## config.mk

```make
export PLATFORM = asap7
export DESIGN_NAME = load_store_unit
export DESIGN_NICKNAME = d
export VERILOG_FILES = /design/src/rtl/load_store_unit.sv
export SDC_FILE = /design/constraint.sdc
export NUM_CORES = 1
export LEC_CHECK = 0
export BUFFER_PORTS_ARGS = -buffer_cell BUFx4_ASAP7_75t_R
export CAP_MARGIN = 20
export CELL_PAD_IN_SITES_DETAIL_PLACEMENT = 1
export CELL_PAD_IN_SITES_GLOBAL_PLACEMENT = 2
export CORE_MARGIN = 1
export CORE_UTILIZATION = 33
export CORNER = BC
export DETAILED_ROUTE_END_ITERATION = 16
export GPL_TIMING_DRIVEN = 1
export MAX_ROUTING_LAYER = M5
export PLACE_DENSITY = 0.81
export SETUP_SLACK_MARGIN = 40.0
export SLEW_MARGIN = 20
export SYNTH_ARGS = -nofsm -noshare
export SYNTH_HDL_FRONTEND = slang
export SYNTH_SLANG_ARGS = --single-unit
export TNS_END_PERCENT = 10
```

## constraint.sdc

```tcl
# times in ps, capacitances in fF
create_clock -name clk -period 220 [get_ports clk]
set_clock_uncertainty 10 [all_clocks]
set_input_delay 11 -clock clk [delete_from_list [all_inputs] [get_ports clk]]
set_output_delay 11 -clock clk [all_outputs]
set_load 3 [all_outputs]
```

## src/rtl/load_store_unit.sv

```systemverilog
`default_nettype none
// ============================================================================
//  Module   : load_store_unit
//  Purpose  : Data-side access engine between the execute stage and the data
//             port (port B) of the dual-port memory. Accepts byte/half/word
//             loads and stores over a valid/ready request, issues word-aligned
//             memory ops, extracts and sign/zero-extends load data and does a
//             read-modify-write for sub-word stores. One response pulse per
//             accepted request; bad requests complete with resp_err.
//  Ports    : clk, reset (async, active-low)
//             req_valid/req_ready, req_store, req_size, req_unsigned,
//             req_addr, req_wdata                 - request channel
//             resp_valid, resp_err, resp_rdata    - completion channel
//             mem_op, mem_addr, mem_wdata         - registered memory command
//             mem_rdata, mem_rvalid               - memory read return
//  Config   : LSU_RMW_EN - when defined, sub-word stores run the RMW
//             sequence; otherwise they complete with an error and the RMW
//             states are not built.
//  Revision : 1.0 - initial release
// ============================================================================
module load_store_unit #(
    parameter int unsigned TIMEOUT_CYCLES = 15
) (
    input  logic        clk,
    input  logic        reset,
    input  logic        req_valid,
    output logic        req_ready,
    input  logic        req_store,
    input  logic [1:0]  req_size,
    input  logic        req_unsigned,
    input  logic [31:0] req_addr,
    input  logic [31:0] req_wdata,
    output logic        resp_valid,
    output logic        resp_err,
    output logic [31:0] resp_rdata,
    output logic [1:0]  mem_op,
    output logic [31:0] mem_addr,
    output logic [31:0] mem_wdata,
    input  logic [31:0] mem_rdata,
    input  logic        mem_rvalid
);

    localparam logic [1:0] MEM_DISABLE   = 2'b00;
    localparam logic [1:0] MEM_READ_SEXT = 2'b01;
    localparam logic [1:0] MEM_READ_ZEXT = 2'b10;
    localparam logic [1:0] MEM_WRITE     = 2'b11;

    // Wait counter value at which the wait state gives up.
    localparam logic [3:0] c_TIMEOUT_LAST = 4'(TIMEOUT_CYCLES - 1);

    typedef enum logic [2:0] {
        S_IDLE     = 3'd0,
        S_RD       = 3'd1,
        S_RD_WAIT  = 3'd2,
`ifdef LSU_RMW_EN
        S_RMW_RD   = 3'd3,
        S_RMW_WAIT = 3'd4,
        S_RMW_WR   = 3'd5,
`endif
        S_WR       = 3'd6
    } state_t;

    state_t      r_state, w_nextState;

    logic [1:0]  r_size;
    logic        r_unsigned;
    logic [1:0]  r_addrLo;
    logic [3:0]  r_waitCnt,   w_waitCntNext;
    logic [1:0]  r_memOp,     w_memOpNext;
    logic [31:0] r_memAddr,   w_memAddrNext;
    logic [31:0] r_memWdata,  w_memWdataNext;
    logic        r_respValid, w_respValid;
    logic        r_respErr,   w_respErr;
    logic [31:0] r_respRdata, w_respRdata;

    logic        w_accept;
    logic        w_misaligned;
    logic        w_waitExpired;

`ifdef LSU_RMW_EN
    logic [15:0] r_wdata;

    // Replace only the addressed lane(s) of the read word with store data.
    function automatic logic [31:0] mergeStore(input logic [31:0] word,
                                               input logic [15:0] wd,
                                               input logic [1:0]  size,
                                               input logic [1:0]  lo);
        logic [31:0] m;
        m = word;
        if (size == 2'b00) begin
            case (lo)
                2'd0:    m[7:0]   = wd[7:0];
                2'd1:    m[15:8]  = wd[7:0];
                2'd2:    m[23:16] = wd[7:0];
                default: m[31:24] = wd[7:0];
            endcase
        end else if (lo[1]) begin
            m[31:16] = wd;
        end else begin
            m[15:0]  = wd;
        end
        return m;
    endfunction
`endif

    function automatic logic [31:0] extractLoad(input logic [31:0] data,
                                                input logic [1:0]  size,
                                                input logic [1:0]  lo,
                                                input logic        uns);
        logic [7:0]  b;
        logic [15:0] h;
        logic [31:0] r;
        case (lo)
            2'd0:    b = data[7:0];
            2'd1:    b = data[15:8];
            2'd2:    b = data[23:16];
            default: b = data[31:24];
        endcase
        h = lo[1] ? data[31:16] : data[15:0];
        case (size)
            2'b00:   r = {{24{b[7] & ~uns}}, b};
            2'b01:   r = {{16{h[15] & ~uns}}, h};
            default: r = data;
        endcase
        return r;
    endfunction

    assign req_ready    = (r_state == S_IDLE) && reset;
    assign w_accept     = req_valid && req_ready;
    assign w_misaligned = (req_size == 2'b11)
                       || ((req_size == 2'b01) && req_addr[0])
                       || ((req_size == 2'b10) && (req_addr[1:0] != 2'b00));
    assign w_waitExpired = (r_waitCnt == c_TIMEOUT_LAST);

    always_ff @(posedge clk or negedge reset) begin
        if (!reset) begin
            r_state <= S_IDLE;
        end else begin
            r_state <= w_nextState;
        end
    end

    always_comb begin
        w_nextState    = r_state;
        w_waitCntNext  = r_waitCnt;
        w_memAddrNext  = r_memAddr;
        w_memWdataNext = r_memWdata;
        w_respValid    = 1'b0;
        w_respErr      = 1'b0;
        w_respRdata    = 32'd0;
        w_memOpNext    = MEM_DISABLE;

        case (r_state)
            S_IDLE: begin
                if (w_accept) begin
                    w_memAddrNext = {req_addr[31:2], 2'b00};
                    if (w_misaligned) begin
                        w_respValid = 1'b1;
                        w_respErr   = 1'b1;
                    end else if (!req_store) begin
                        w_nextState = S_RD;
                    end else if (req_size == 2'b10) begin
                        w_nextState    = S_WR;
                        w_memWdataNext = req_wdata;
                    end else begin
`ifdef LSU_RMW_EN
                        w_nextState = S_RMW_RD;
`else
                        w_respValid = 1'b1;
                        w_respErr   = 1'b1;
`endif
                    end
                end
            end
            S_RD: begin
                w_nextState   = S_RD_WAIT;
                w_waitCntNext = 4'd0;
            end
            S_RD_WAIT: begin
                if (mem_rvalid) begin
                    w_nextState = S_IDLE;
                    w_respValid = 1'b1;
                    w_respRdata = extractLoad(mem_rdata, r_size, r_addrLo, r_unsigned);
                end else if (w_waitExpired) begin
                    w_nextState = S_IDLE;
                    w_respValid = 1'b1;
                    w_respErr   = 1'b1;
                end else begin
                    w_waitCntNext = r_waitCnt + 4'd1;
                end
            end
`ifdef LSU_RMW_EN
            S_RMW_RD: begin
                w_nextState   = S_RMW_WAIT;
                w_waitCntNext = 4'd0;
            end
            S_RMW_WAIT: begin
                if (mem_rvalid) begin
                    w_nextState    = S_RMW_WR;
                    w_memWdataNext = mergeStore(mem_rdata, r_wdata, r_size, r_addrLo);
                end else if (w_waitExpired) begin
                    // Abandon the store: the write is never issued.
                    w_nextState = S_IDLE;
                    w_respValid = 1'b1;
                    w_respErr   = 1'b1;
                end else begin
                    w_waitCntNext = r_waitCnt + 4'd1;
                end
            end
            S_RMW_WR: begin
                w_nextState = S_IDLE;
                w_respValid = 1'b1;
            end
`endif
            S_WR: begin
                w_nextState = S_IDLE;
                w_respValid = 1'b1;
            end
            default: begin
                w_nextState = S_IDLE;
            end
        endcase

        // mem_op is registered, so it is derived from the state being entered.
        // S_RD is only entered from IDLE on accept, so req_unsigned is live.
        case (w_nextState)
            S_RD:     w_memOpNext = req_unsigned ? MEM_READ_ZEXT : MEM_READ_SEXT;
`ifdef LSU_RMW_EN
            S_RMW_RD: w_memOpNext = MEM_READ_ZEXT;
            S_RMW_WR: w_memOpNext = MEM_WRITE;
`endif
            S_WR:     w_memOpNext = MEM_WRITE;
            default:  w_memOpNext = MEM_DISABLE;
        endcase
    end

    always_ff @(posedge clk or negedge reset) begin
        if (!reset) begin
            r_size      <= 2'b00;
            r_unsigned  <= 1'b0;
            r_addrLo    <= 2'b00;
            r_waitCnt   <= 4'd0;
            r_memOp     <= MEM_DISABLE;
            r_memAddr   <= 32'd0;
            r_memWdata  <= 32'd0;
            r_respValid <= 1'b0;
            r_respErr   <= 1'b0;
            r_respRdata <= 32'd0;
        end else begin
            if (w_accept) begin
                r_size     <= req_size;
                r_unsigned <= req_unsigned;
                r_addrLo   <= req_addr[1:0];
            end
            r_waitCnt   <= w_waitCntNext;
            r_memOp     <= w_memOpNext;
            r_memAddr   <= w_memAddrNext;
            r_memWdata  <= w_memWdataNext;
            r_respValid <= w_respValid;
            r_respErr   <= w_respErr;
            r_respRdata <= w_respRdata;
        end
    end

`ifdef LSU_RMW_EN
    always_ff @(posedge clk or negedge reset) begin
        if (!reset) begin
            r_wdata <= 16'd0;
        end else if (w_accept) begin
            r_wdata <= req_wdata[15:0];
        end
    end
`endif

    assign mem_op     = r_memOp;
    assign mem_addr   = r_memAddr;
    assign mem_wdata  = r_memWdata;
    assign resp_valid = r_respValid;
    assign resp_err   = r_respErr;
    assign resp_rdata = r_respRdata;

endmodule
`default_nettype wire

```

## asap7_excerpts/config.mk

```make
# Excerpt of asap7/config.mk
# The design's config.mk overrides what is set with ?=.
export DONT_USE_CELLS          = *x1p*_ASAP7* *xp*_ASAP7*
export DONT_USE_CELLS          += SDF* ICG*
export IO_PLACER_H             ?= M4
export IO_PLACER_V             ?= M5
export PLACE_DENSITY ?= 0.60
export MIN_ROUTING_LAYER       ?= M2
export MIN_CLK_ROUTING_LAYER   ?= M4
export MAX_ROUTING_LAYER       ?= M7
```

## asap7_excerpts/tech.lef

```lef
# Excerpt of asap7/lef/asap7_tech_1x_201209.lef
LAYER M1
  TYPE ROUTING ;
  DIRECTION VERTICAL ;
  PITCH 0.036 ;
  WIDTH 0.018 ;
END M1
LAYER M2
  TYPE ROUTING ;
  DIRECTION HORIZONTAL ;
  WIDTH 0.018 ;
  PITCH 0.045 0.036 ;
END M2
LAYER M3
  TYPE ROUTING ;
  DIRECTION VERTICAL ;
  PITCH 0.036 ;
  WIDTH 0.018 ;
END M3
LAYER M4
  TYPE ROUTING ;
  DIRECTION HORIZONTAL ;
  PITCH 0.048 ;
  WIDTH 0.024 ;
END M4
LAYER M5
  TYPE ROUTING ;
  DIRECTION VERTICAL ;
  PITCH 0.048 ;
  WIDTH 0.024 ;
END M5
LAYER M6
  TYPE ROUTING ;
  DIRECTION HORIZONTAL ;
  PITCH 0.064 ;
  WIDTH 0.032 ;
END M6
LAYER M7
  TYPE ROUTING ;
  DIRECTION VERTICAL ;
  PITCH 0.064 ;
  WIDTH 0.032 ;
  TYPE ROUTING ;
  DIRECTION VERTICAL ;
END M7
# Excerpt of asap7/lef/asap7sc7p5t_28_R_1x_220121a.lef
SITE asap7sc7p5t
  CLASS CORE ;
  SIZE 0.054 BY 0.270 ;
END asap7sc7p5t
```

## asap7_excerpts/setRC.tcl

```tcl
# Excerpt of asap7/setRC.tcl
# kohm/um and fF/um, for estimates until the routed wires are extracted.
set_layer_rc -layer M2 -resistance 4.62311E-02 -capacitance 1.84542E-01
set_layer_rc -layer M3 -resistance 3.63251E-02 -capacitance 1.53955E-01
set_layer_rc -layer M4 -resistance 2.03083E-02 -capacitance 1.89434E-01
set_layer_rc -layer M5 -resistance 1.93005E-02 -capacitance 1.71593E-01
set_layer_rc -layer M6 -resistance 1.18619E-02 -capacitance 1.76146E-01
set_layer_rc -layer M7 -resistance 1.25311E-02 -capacitance 1.47030E-01
set_wire_rc -signal -resistance 3.23151E-02 -capacitance 1.73323E-01
set_wire_rc -clock -resistance 5.13971E-02 -capacitance 1.44549E-01
```

## asap7_excerpts/cells.lib

```liberty
/* Parts of the Liberty data used for synthesis and timing (excerpt, values as in the source). It
   holds, for a selection of cell families, the type with the most total area after synthesis of run
   1. Some cells of the worst setup path after synthesis of run 1 are included. Delay tables are
   given for some arcs of that path, cut to the rows and columns near its slews and loads. Further
   tables are examples, with their first few index points only. All files have the units and
   conditions of the first. Other cells, attributes and tables are omitted. */
/* asap7/lib/NLDM/asap7sc7p5t_AO_RVT_FF_nldm_211120.lib.gz */
library (asap7sc7p5t_AO_RVT_FF_nldm_211120) {
  delay_model : table_lookup;
  capacitive_load_unit (1,ff);
  leakage_power_unit : "1pW";
  time_unit : "1ps";
  voltage_unit : "1V";
  nom_temperature : 0;
  nom_voltage : 0.77;
  operating_conditions (PVT_0P77V_0C) {
    process : 1;
    temperature : 0;
    voltage : 0.77;
  }
  lu_table_template (delay_template_7x7_x1) {
    variable_1 : input_net_transition;
    variable_2 : total_output_net_capacitance;
  }
  power_lut_template (power_template_7x7_x1) {
    variable_1 : input_transition_time;
    variable_2 : total_output_net_capacitance;
  }
  cell (AO21x1_ASAP7_75t_R) {
    area : 0.08748;
    leakage_power () {
      value : 82.0151;
    }
    pin (Y) {
      direction : output;
      function : "(A1 * A2) + (B)";
      internal_power () {
        related_pin : "B";
        when : "(!A1 * !A2)";
        rise_power (power_template_7x7_x1) {
          index_1 ("5, 10");
          index_2 ("0.72, 1.44");
          values ( \
            "0.124563, 0.130423", \
            "0.118582, 0.123404" \
          );
        }
      }
    }
    pin (A1) {
      direction : input;
      capacitance : 0.620008;
    }
    pin (A2) {
      direction : input;
      capacitance : 0.634173;
    }
    pin (B) {
      direction : input;
      capacitance : 0.634463;
    }
  }
  cell (AO21x2_ASAP7_75t_R) {
    area : 0.10206;
    pin (Y) {
      direction : output;
      function : "(A1 * A2) + (B)";
      timing () {
        related_pin : "A2";
        timing_sense : positive_unate;
        timing_type : combinational;
        cell_rise (delay_template_7x7_x1) {
          index_1 ("5, 10, 20");
          index_2 ("1.44, 2.88, 5.76");
          values ( \
            "15.0702, 17.6039, 21.9583", \
            "16.5757, 19.0694, 23.4483", \
            "19.1779, 21.6981, 26.057" \
          );
        }
      }
    }
    pin (A1) {
      direction : input;
      capacitance : 0.619635;
    }
    pin (A2) {
      direction : input;
      capacitance : 0.635558;
    }
    pin (B) {
      direction : input;
      capacitance : 0.635811;
    }
  }
}
/* asap7/lib/NLDM/asap7sc7p5t_INVBUF_RVT_FF_nldm_220122.lib.gz */
library (asap7sc7p5t_INVBUF_RVT_FF_nldm_211120) {
  lu_table_template (delay_template_7x7_x1) {
    variable_1 : input_net_transition;
    variable_2 : total_output_net_capacitance;
  }
  cell (BUFx12f_ASAP7_75t_R) {
    area : 0.26244;
    pin (Y) {
      direction : output;
      function : "A";
      timing () {
        related_pin : "A";
        timing_sense : positive_unate;
        timing_type : combinational;
        cell_rise (delay_template_7x7_x1) {
          index_1 ("10, 20, 40");
          index_2 ("11.52, 23.04");
          values ( \
            "15.1454, 18.3575", \
            "17.655, 20.8807", \
            "21.0962, 24.3763" \
          );
        }
      }
    }
    pin (A) {
      direction : input;
      capacitance : 2.60175;
    }
  }
  cell (BUFx6f_ASAP7_75t_R) {
    area : 0.1458;
    pin (Y) {
      direction : output;
      function : "A";
      timing () {
        related_pin : "A";
        timing_sense : positive_unate;
        timing_type : combinational;
        cell_rise (delay_template_7x7_x1) {
          index_1 ("10, 20, 40");
          index_2 ("2.88, 5.76, 11.52");
          values ( \
            "12.7552, 14.4453, 17.3573", \
            "15.2904, 17.0001, 19.9247", \
            "18.7636, 20.5212, 23.5191" \
          );
        }
      }
    }
    pin (A) {
      direction : input;
      capacitance : 1.33316;
    }
  }
  cell (INVx1_ASAP7_75t_R) {
    area : 0.04374;
    leakage_power () {
      value : 32.6162;
    }
    pin (Y) {
      direction : output;
      function : "!A";
    }
    pin (A) {
      direction : input;
      capacitance : 0.683716;
    }
  }
}
/* asap7/lib/NLDM/asap7sc7p5t_OA_RVT_FF_nldm_211120.lib.gz */
library (asap7sc7p5t_OA_RVT_FF_nldm_211120) {
  cell (OA21x2_ASAP7_75t_R) {
    area : 0.10206;
    leakage_power () {
      value : 118.393;
    }
    pin (Y) {
      direction : output;
      function : "(A1 * B) + (A2 * B)";
    }
    pin (A1) {
      direction : input;
      capacitance : 0.618357;
    }
    pin (A2) {
      direction : input;
      capacitance : 0.64849;
    }
    pin (B) {
      direction : input;
      capacitance : 0.636321;
    }
  }
}
/* asap7/lib/NLDM/asap7sc7p5t_SIMPLE_RVT_FF_nldm_211120.lib.gz */
library (asap7sc7p5t_SIMPLE_RVT_FF_nldm_250407) {
  lu_table_template (delay_template_7x7) {
    variable_1 : input_net_transition;
    variable_2 : total_output_net_capacitance;
  }
  cell (AND2x2_ASAP7_75t_R) {
    area : 0.08748;
    cell_leakage_power : 91.3895;
    leakage_power () {
      value : 91.3895;
    }
    pin (Y) {
      direction : output;
      function : "(A * B)";
    }
    pin (A) {
      direction : input;
      capacitance : 0.565527;
    }
    pin (B) {
      direction : input;
      capacitance : 0.577011;
    }
  }
  cell (AND5x2_ASAP7_75t_R) {
    area : 0.2916;
    pin (Y) {
      direction : output;
      function : "(A * B * C * D * E)";
      timing () {
        related_pin : "D";
        timing_sense : positive_unate;
        timing_type : combinational;
        cell_rise (delay_template_7x7) {
          index_1 ("5, 10, 20, 40, 80");
          index_2 ("5.76, 11.52");
          values ( \
            "35.7028, 44.7814", \
            "36.7205, 45.7916", \
            "38.3119, 47.3859", \
            "40.7251, 49.857", \
            "43.8366, 53.1216" \
          );
        }
      }
    }
    pin (A) {
      direction : input;
      capacitance : 1.08663;
    }
    pin (B) {
      direction : input;
      capacitance : 1.0386;
    }
    pin (C) {
      direction : input;
      capacitance : 1.07039;
    }
    pin (D) {
      direction : input;
      capacitance : 1.03709;
    }
    pin (E) {
      direction : input;
      capacitance : 1.02537;
    }
  }
}
/* asap7/lib/NLDM/asap7sc7p5t_SEQ_RVT_FF_nldm_220123.lib */
library (asap7sc7p5t_SEQ_RVT_FF_nldm_220123) {
  lu_table_template (delay_template_7x7) {
    variable_1 : input_net_transition;
    variable_2 : total_output_net_capacitance;
  }
  power_lut_template (passive_power_template_7x1) {
    variable_1 : input_transition_time;
  }
  cell (DFFASRHQNx1_ASAP7_75t_R) {
    area : 0.37908;
    leakage_power () {
      value : 190.671;
    }
    pin (QN) {
      direction : output;
      function : "IQN";
      timing () {
        related_pin : "CLK";
        timing_sense : non_unate;
        timing_type : rising_edge;
        cell_rise (delay_template_7x7) {
          index_1 ("5, 10, 20");
          index_2 ("2.88, 5.76");
          values ( \
            "46.3054, 55.9834", \
            "47.8334, 57.5094", \
            "50.5411, 60.2201" \
          );
        }
      }
    }
    pin (CLK) {
      direction : input;
      capacitance : 0.503152;
      internal_power () {
        when : "(!D * !RESETN * !SETN * !QN)";
        rise_power (passive_power_template_7x1) {
          index_1 ("5, 10, 20");
          values ( \
            "0.3345, 0.32966, 0.324972" \
          );
        }
      }
    }
    pin (D) {
      direction : input;
      capacitance : 0.623429;
    }
    pin (RESETN) {
      direction : input;
      capacitance : 0.802909;
    }
    pin (SETN) {
      direction : input;
      capacitance : 1.16446;
    }
    ff (IQN,IQNN) {
      clear : "!SETN";
      clocked_on : "CLK";
      next_state : "!D";
      preset : "!RESETN";
    }
  }
}
```

Yosys cells after proc, flatten, opt, wreduce, memory -nomap -nowiden:

Cells that the tools add are included.

* reductions and logical operators: 14
* bitwise gates (word level): 4
* equality and inequality tests: 14
* $add $sub $neg: 1
* multiplexer cells: 28
* divide/modulo/power cells: 0
* multipliers: 0
* order comparisons: 0
* shifts and indexed selects: 0

Operator list (number)
* $mux 32: 2
* $pmux 32 s2: 1
* $pmux 8 s3: 1
* $mux 3: 6
* $mux 16: 1
* $mux 8: 2
* $pmux 3 s3: 1
* $mux 4: 2
* $pmux 4 s2: 1
* $mux 1: 7
* $eq 2x1->1 const B: 3
* $eq 2x2->1 const B: 3
* $eq 3x1->1 const B: 2
* $eq 3x3->1 const B: 2
* $reduce_and 5->1: 1
* $add 4x1->4 const B: 1
* $eq 4x4->1 const B: 1
* $logic_and 1x1->1: 4
* $logic_not 2->1: 2
* $ne 2x2->1 const B: 2
* $pmux 2 s2: 1
* $reduce_bool 2->1: 2
* $eq 3x2->1 const B: 1
* $logic_not 3->1: 1
* 8 further kinds: 11

* RAM bits: 0
* latch bits: 0
* memory bits (read-only): 0
* output and inout bits: 101
* logic and storage cells: 72
* flip-flop bits (word level): 110
* bits of input ports: 104
* memories kept: 0

Longest topological paths before layout:

Gate-level depths: netlist of run 1.

* depth after elaboration: 9
* gate-level depth with buffers: 5
* gate-level depth less buffers: 4

Worst setup path before layout of run 1:

Ideal clock, no wire load.

* path kind: flip-flop to flip-flop
* start point: register r_state[0]
* end point: register r_memWdata[20], in the netlist mem_wdata[20]
* path buffers: 2
* path slack: 23.4 ps
* arrival: 171.9 ps
* cell stages (with the launch flop): 6
* cell sequence: DFFASRHQNx1 AND5x2 AND5x2 BUFx12f BUFx6f AO21x2

* longest elaborated chain between the ends: 4

RTL lines
* start: declaration: line 63 `state_t r_state, w_nextState;`
* start signal: assignment: line 139 `r_state <= w_nextState;`
* $logic_not 3->1 *: line 128, 153
* $logic_and 1x1->1: line 128 `assign req_ready = (r_state == S_IDLE) && reset;`
* $logic_and 1x1->1: line 129 `assign w_accept = req_valid && req_ready;`
* $reduce_and 5->1 (no line) *
* end signal: assignment: line 258 `r_memWdata <= w_memWdataNext;`
* end: declaration: line 71 `logic [31:0] r_memWdata, w_memWdataNext;`

Every way passes the cells marked *; elsewhere a longest branch is shown, timed or not.
A chain may end at the register's enable or synchronous reset.

Worst setup path after layout of run 1:

* start point: register r_state[0]
* end point: register r_memWdata[24], in the netlist mem_wdata[24]

Same word-level chain as after synthesis.

Cells and area after synthesis of run 1, for the excerpt's cell types:

Instances and area
* DFFASRHQNx1: number 110, area 41.699 µm²
* AO21x1: number 76, area 6.648 µm²
* AND2x2: number 58, area 5.074 µm²
* INVx1: number 115, area 5.030 µm²
* OA21x2: number 39, area 3.980 µm²
* AO21x2: number 16, area 1.633 µm²
* AND5x2: number 2, area 0.583 µm²
* BUFx12f: number 2, area 0.525 µm²
* BUFx6f: number 3, area 0.437 µm²
* other types (20): number 117, area 11.693 µm²
* all cells: number 538, area 77.303 µm²

Cell delays on the worst setup path before layout of run 1:

Ideal clock, no wire load.

* path kind: flip-flop to flip-flop
* launch clock arrival: 0.0 ps

Arc by arc
* DFFASRHQNx1: pins CLK->QN, edges rise->rise, slew at the input 0.0 ps, fanout 6, load capacitance 4.52 fF, arc delay 50.3 ps
* AND5x2: pins D->Y, edges rise->rise, slew at the input 36.8 ps, fanout 2, load capacitance 1.61 fF, arc delay 33.8 ps
* AND5x2: pins D->Y, edges rise->rise, slew at the input 13.0 ps, fanout 5, load capacitance 6.54 fF, arc delay 38.4 ps
* BUFx12f: pins A->Y, edges rise->rise, slew at the input 27.0 ps, fanout 10, load capacitance 12.77 fF, arc delay 19.2 ps
* BUFx6f: pins A->Y, edges rise->rise, slew at the input 11.6 ps, fanout 10, load capacitance 6.35 fF, arc delay 15.2 ps
* AO21x2: pins A2->Y, edges rise->rise, slew at the input 9.8 ps, fanout 1, load capacitance 0.62 fF, arc delay 15.1 ps

* arrival: 171.9 ps
* required time: 195.4 ps
* path slack: 23.4 ps

==> out/qor.yml, run 1 <==
status: "finished clean"
hold_start: "req_addr[21]"
drcViolationCount: 0
combinationalPowerShare: 0.434
final_core_util: 0.5704
yosys_warnings: 1
p_clk_frac: 0.199
synth_xor_area_frac: 0.002075
antenna_left: 0
startpoint_type: "flip-flop"
design_area_sq_um: 131.3
synth-simple-area-share: 0.1394
final_nets: 1263
async_flop_share: 1.000
synth_area_sq_um: 77.30
grt_pass1_wl_um: 3683
p_leak_nw: 73.00
fin_ws_ps: 34.02
intPower_mw: 1.361
clock_path_buffers: 2
routed_via_density: 5.813
overflow: 0
power.net_switching_uw: 734.3
worstHoldEndpoint: "mem_addr[21]"
numPortBuffers: 202
die-area_sq_um: 299.5
avgSynthCellArea_sq_um: 0.1437
cts.reportedPaths.clkPinSlew_ps: 25
wl_um: 2615
first_iter_violations: 83
fin_crit_sh: 0.8453
vdd_drop_max_uv: 4301
pin_count: 205
cts_sinks: 110
swShare: 0.3504
cts_buffers: 9
max_freq_mhz: 5377
cts-htree-levels: 3
setup_viol: 0
p_seq_frac: 0.367
wire_per_inst_um: 2.051
first_pass_iters: 4
cp.arrival_ps: 223
synth_compound_area_frac: 0.2167
syn_inst: 538
pre_cts_ws_ps: 13.48
tightest_slew_ps: 167.9
nFillCells: 1761
dieHeight_um: 17.31
track_usage: 0.1238
hold_viol: 0
reg2reg_from: "r_state[0]"
synth_comb_area_leader: "compound AO/OA/AOI/OAI gates"
cp-end-kind: "flip-flop"
clock_latency_ps: 50
synth_fa_ha_area_frac: 0
crit_fanout: 9
area_growth_pct: 69.90
hpwl_um: 1509
whs_ps: 2.855
placed_area_sq_um: 105.2
grt_max_degree: 111
relSlewSlack: 0.4753
tritoncts: "built"
register_area_sq_um: 41.70
core_area_sq_um: 230.2
slew_violations: 0
cp.required_ps: 257
drive_gt1_frac: 0.5847
min_path_cells: 5
grt_pass1_vias: 7041
layout_common_cells: "BUFx2 (287), BUFx4 (210), INVx1 (112)"
multi_input_area_sq_um: 27.94
synth.ff_latch_count: 110
gp_congestion: 0.6042
holdCritPathClass: "primary input to flip-flop"
r2r_end: "mem_wdata[24]"
rrSetupSlack_ps: 34
rsz0062_at_grt: "yes"
p_per_area_nw_per_um2: 15960
critical_path_class: "flip-flop to flip-flop"
via_count: 7412
rows: 56
root_buffer: "BUFx4"
ys_seq_area_frac: 0.5394
fp.dieW_um: 17.31
setup_tns_ps: 0
synthFlopType: "DFFASRHQNx1"
final_common_cell: "BUFx2"
ys_types: 29
maxCapViolations: 0
start_util: 0.3357
r2r_cells: 6
period_minus_slack_ps: 186.0
diodes: 0
## logic make-up after synthesis
kind of cell              count (synthesis)
DFF                                     110
and+or+nand+nor                         117
xor gates and xnor gates                  1
AOI/OAI and AO/OA                       163
other                                     2
buffers and inverters                   145
## power by group through the flow
stage          Sequential (mW)  Combinational (mW)  Clock, mW
6_report                 0.770               0.910      0.416
5_1_grt                  0.775               0.947      0.443
4_1_cts                  0.771               0.852      0.422
3_5_place_dp             0.790               0.761          0
3_3_place_gp             0.787               0.755          0
2_1_floorplan            0.779               0.473          0
## worst max path at each step
stage / endpoint / startpoint / slack [ps]
global route: mem_wdata[8] / r_state[0] / 30
global placement: resp_rdata[29] / r_addrLo[1] / 19
CTS: mem_wdata[8] / r_state[2] / 34
detailed placement: resp_rdata[30] / r_addrLo[1] / 13
floorplan: mem_wdata[0] / r_state[0] / 33
finish: mem_wdata[24] / r_state[0] / 34
## sequential cells by signal (all words and copies together), names as in the netlist
name and count:
mem_wdata 32, resp_rdata 32, mem_addr 30, r_waitCnt 4, r_state 3, mem_op 2
r_addrLo 2, r_size 2, r_unsigned 1, resp_err 1, resp_valid 1
## worst max-delay path, stage by stage, from the launching register on
cell	delay, ps
DFFASRHQNx1	51
AND5x2	29
AND5x2	32
BUFx6f	18
BUFx12f	14
NOR2x1	7
AO21x2	19
## cell type report
type / instances / share of cell area
Clock buffer: 10 / 0.008770
Clock inverter: 5 / 0.005329
Inverter: 115 / 0.03874
Multi-Input combinational cell: 282 / 0.2127
Sequential cell: 110 / 0.3175
Tap cell: 112 / 0.02487
Tie cell: 112 / 0.03730
Timing Repair Buffer: 529 / 0.3548
## cell usage after synthesis (5+ instances only)
cell type / instances / area share
INVx1: 115 / 0.065
OA21x2: 39 / 0.051
AO21x1: 76 / 0.086
AO222x2: 7 / 0.016
NAND2x1: 6 / 0.0068
DFFASRHQNx1: 110 / 0.54
OR3x1: 5 / 0.0057
AND4x1: 5 / 0.0066
AO22x1: 18 / 0.031
AND2x2: 58 / 0.066
AO21x2: 16 / 0.021
BUFx2: 24 / 0.023
NOR2x1: 33 / 0.037
## per-stage QoR
stage,power (mW),std cells
floorplan,1.252,648
global placement,1.542,952
detailed placement,1.550,952
CTS,2.044,1182
global route,2.165,1275
finish,2.096,1275
## per-layer routing
| layer | GRT usage | share of wire | up-vias | wire [um] |
|---|---|---|---|---|
| M1 | - | - | 2841 | - |
| M2 | 0.1957 | 0.35 | 3996 | 907 |
| M3 | 0.2000 | 0.52 | 448 | 1364 |
| M4 | 0.03503 | 0.085 | 127 | 222 |
| M5 | 0.03396 | 0.046 | 0 | 120 |
| M6 | - | 0 | 0 | 0 |
| M7 | - | 0 | - | 0 |
## timing repair
item | in CTS | in global routing
pin swaps | 2 | 4
setup buffers | 11 | 3
resized for setup | 32 | 9
endpoints found under the setup margin | 102 | 74
hold buffers | 198 | 88
hold endpoints to repair | 215 | 146
gates cloned | 6 | 2
(Power assumes the default switching activity.)
==> run 2: changes to the inputs <==
- CORE_UTILIZATION: 33 -> 30
- PLACE_DENSITY: 0.81 -> 0.78
- clock period: 220 -> 150 ps (I/O delays scaled with it)
==> out/qor.yml, run 2 (synthesis gave the netlist of run 1 again) <==
status: "complete, but fails checks"
violations: "negative setup slack"
routed_via_density: 5.690  # -2.1%
pin_count: 205  # unchanged
antenna_left: 0  # unchanged
maxCapViolations: 0  # unchanged
dieHeight_um: 18.05  # +4.3%
cts_buffers: 9  # unchanged
rrSetupSlack_ps: -39  # -73 ps
grt_pass1_vias: 7142  # +1.4%
fin_ws_ps: -39.00  # -73.02 ps
critical_path_class: "flip-flop to flip-flop"
root_buffer: "BUFx4"
cp-end-kind: "flip-flop"
rsz0062_at_grt: "yes"
design_area_sq_um: 135.2  # +2.9%
die-area_sq_um: 325.9  # +8.8%
r2r_end: "mem_wdata[0]"
slowest_stage: "DFFASRHQNx1"
route.m3.wl_um: 1370  # +0.44%
clock_path_buffers: 2  # unchanged
clock_latency_ps: 50  # about the same
grt_pass1_wl_um: 3544  # -3.8%
max_freq_mhz: 5291  # -1.6%
start_util: 0.3036  # -0.03214
core_area_sq_um: 254.6  # +11%
path_common_cell: "AND5x2"
holdCritPathClass: "primary input to flip-flop"
final_nets: 1291  # +2.2%
hold_start: "req_unsigned"
min_path_cells: 5  # unchanged
track_usage: 0.1103  # -0.01350
tritoncts: "built"
final_common_cell: "BUFx2"
fin_crit_sh: 1.260  # +0.4146
r2r_cells: 4  # -2
wl_m2_um: 865  # -4.6%
setup_viol: 111  # +111
layout_common_cells: "BUFx2 (312), BUFx4 (113), DFFASRHQNx1 (110), TIEHIx1 (110), INVx1 (108)"
via_count: 7454  # +0.57%
numPortBuffers: 202  # unchanged
diodes: 0  # unchanged
cts.reportedPaths.clkPinSlew_ps: 23  # -2 ps
cp.arrival_ps: 218  # -6 ps
reg2reg_from: "r_state[2]"
worstHoldEndpoint: "r_unsigned"
nFillCells: 1868  # +6.1%
power_mw: 3.190  # +52%
area_growth_pct: 74.86
startpoint_type: "flip-flop"
hold_viol: 0  # unchanged
p_per_area_nw_per_um2: 23600  # +48%
first_pass_iters: 4  # unchanged
whs_ps: 2.766  # -0.08912 ps
crit_chain: "AND5x2, AND5x2, BUFx12f, OA21x2"
grt_max_degree: 111  # unchanged
tightest_slew_ps: 146.7  # -21.21 ps
rows: 59  # +5.4%
relSlewSlack: 0.5415  # +0.06628
wl_m4_um: 207  # -6.8%
wl_um: 2572  # -1.6%
vdd_drop_max_uv: 7579  # +76%
cts-htree-levels: 3  # unchanged
overflow: 0  # unchanged
period_minus_slack_ps: 189.0  # +3.019 ps
placed_area_sq_um: 107.7  # +2.4%
gp_congestion: 0.6469  # +7.1%
drcViolationCount: 0  # unchanged
crit_fanout: 26  # +17
first_iter_violations: 128  # +54%
drive_gt1_frac: 0.6007  # +0.01598
slew_violations: 0  # unchanged
fp.dieW_um: 18.05  # +4.3%
cts_sinks: 110  # unchanged
hpwl_um: 1543  # +2.3%
p_leak_nw: 75.93  # +4.0%
cp_slowest_stage_delay_ps: 47  # -3 ps
wire_per_inst_um: 1.963  # -4.3%
cp.required_ps: 179  # -79 ps
[run 2: changes by cell type in the layout (fill, tap and decap cells not counted), sizes merged]
cell,before,now
AND4,7,6
BUF,539,569
[run 2: layout make-up]
| cell class | count | area (sq um) | share of cell area |
|---|---|---|---|
| repair buffers | 558 | 50.10 | 0.3706 |
| flip-flops and latches | 110 | 41.70 | 0.3085 |
| multi-input cells | 281 | 27.91 | 0.2065 |
| inverters | 115 | 5.132 | 0.03797 |
| tie cells | 112 | 4.899 | 0.03624 |
| well taps | 118 | 3.441 | 0.02546 |
| clock buffers | 11 | 1.327 | 0.009816 |
| clock inverters | 5 | 0.6707 | 0.004962 |
[run 2: repair_timing]
item                                    in CTS  in global routing
setup buffers                                4                  0
resized for setup                          115                 11
hold endpoints to repair                   145                126
hold buffers                               200                112
pin swaps                                   14                  5
endpoints found under the setup margin     209                209
[run 2: critical path: cells and delay by family (launching register included)]
family | cells | cell delay [ps]
and+or+nand+nor | 2 | 66
DFF | 1 | 47
AOI/OAI and AO/OA | 1 | 22
buffers and inverters | 1 | 20
[run 2: worst max path at each step]
stage          startpoint             to  slack [ps]  depth (start not counted)
6_report       r_state[2]   mem_wdata[0]         -39                          4
5_1_grt        r_state[2]   mem_wdata[2]         -40                          4
4_1_cts        r_state[2]  mem_wdata[29]         -34                          5
3_5_place_dp   r_state[1]   mem_wdata[2]         -35                          4
3_3_place_gp   r_state[1]   mem_wdata[0]         -32                          4
2_1_floorplan  r_state[0]   mem_wdata[0]         -37                          5
[run 2: layer usage]
| metal | global-route usage | share of wire | vias up |
|---|---|---|---|
| M4 | 0.03384 | 0.080 | 149 |
| M6 | - | 0 | 0 |
| M1 | - | - | 2895 |
| M3 | 0.1859 | 0.53 | 407 |
| M2 | 0.1651 | 0.34 | 4003 |
| M7 | - | 0 | - |
| M5 | 0.02677 | 0.050 | 0 |
[run 2: report_power, final]
part | leakage [nW] | internal [mW] | switching [mW] | total [mW]
combinational | 62.2 | 0.805 | 0.628 | 1.43
sequential | 12.3 | 1.03 | 0.0920 | 1.12
clock | 1.42 | 0.244 | 0.389 | 0.633
[run 2: per-stage QoR]
stage	setup TNS [ps]	std cells	setup WS, ps	util
after global routing	-3256	1310	-40.18	0.5309
final	-2727	1310	-39.00	0.5309
after detailed placement	-2507	978	-34.88	0.4230
after CTS	-2611	1198	-33.94	0.4977
after floorplan	-3005	648	-37.28	-
after global placement	-2257	978	-31.59	0.4230
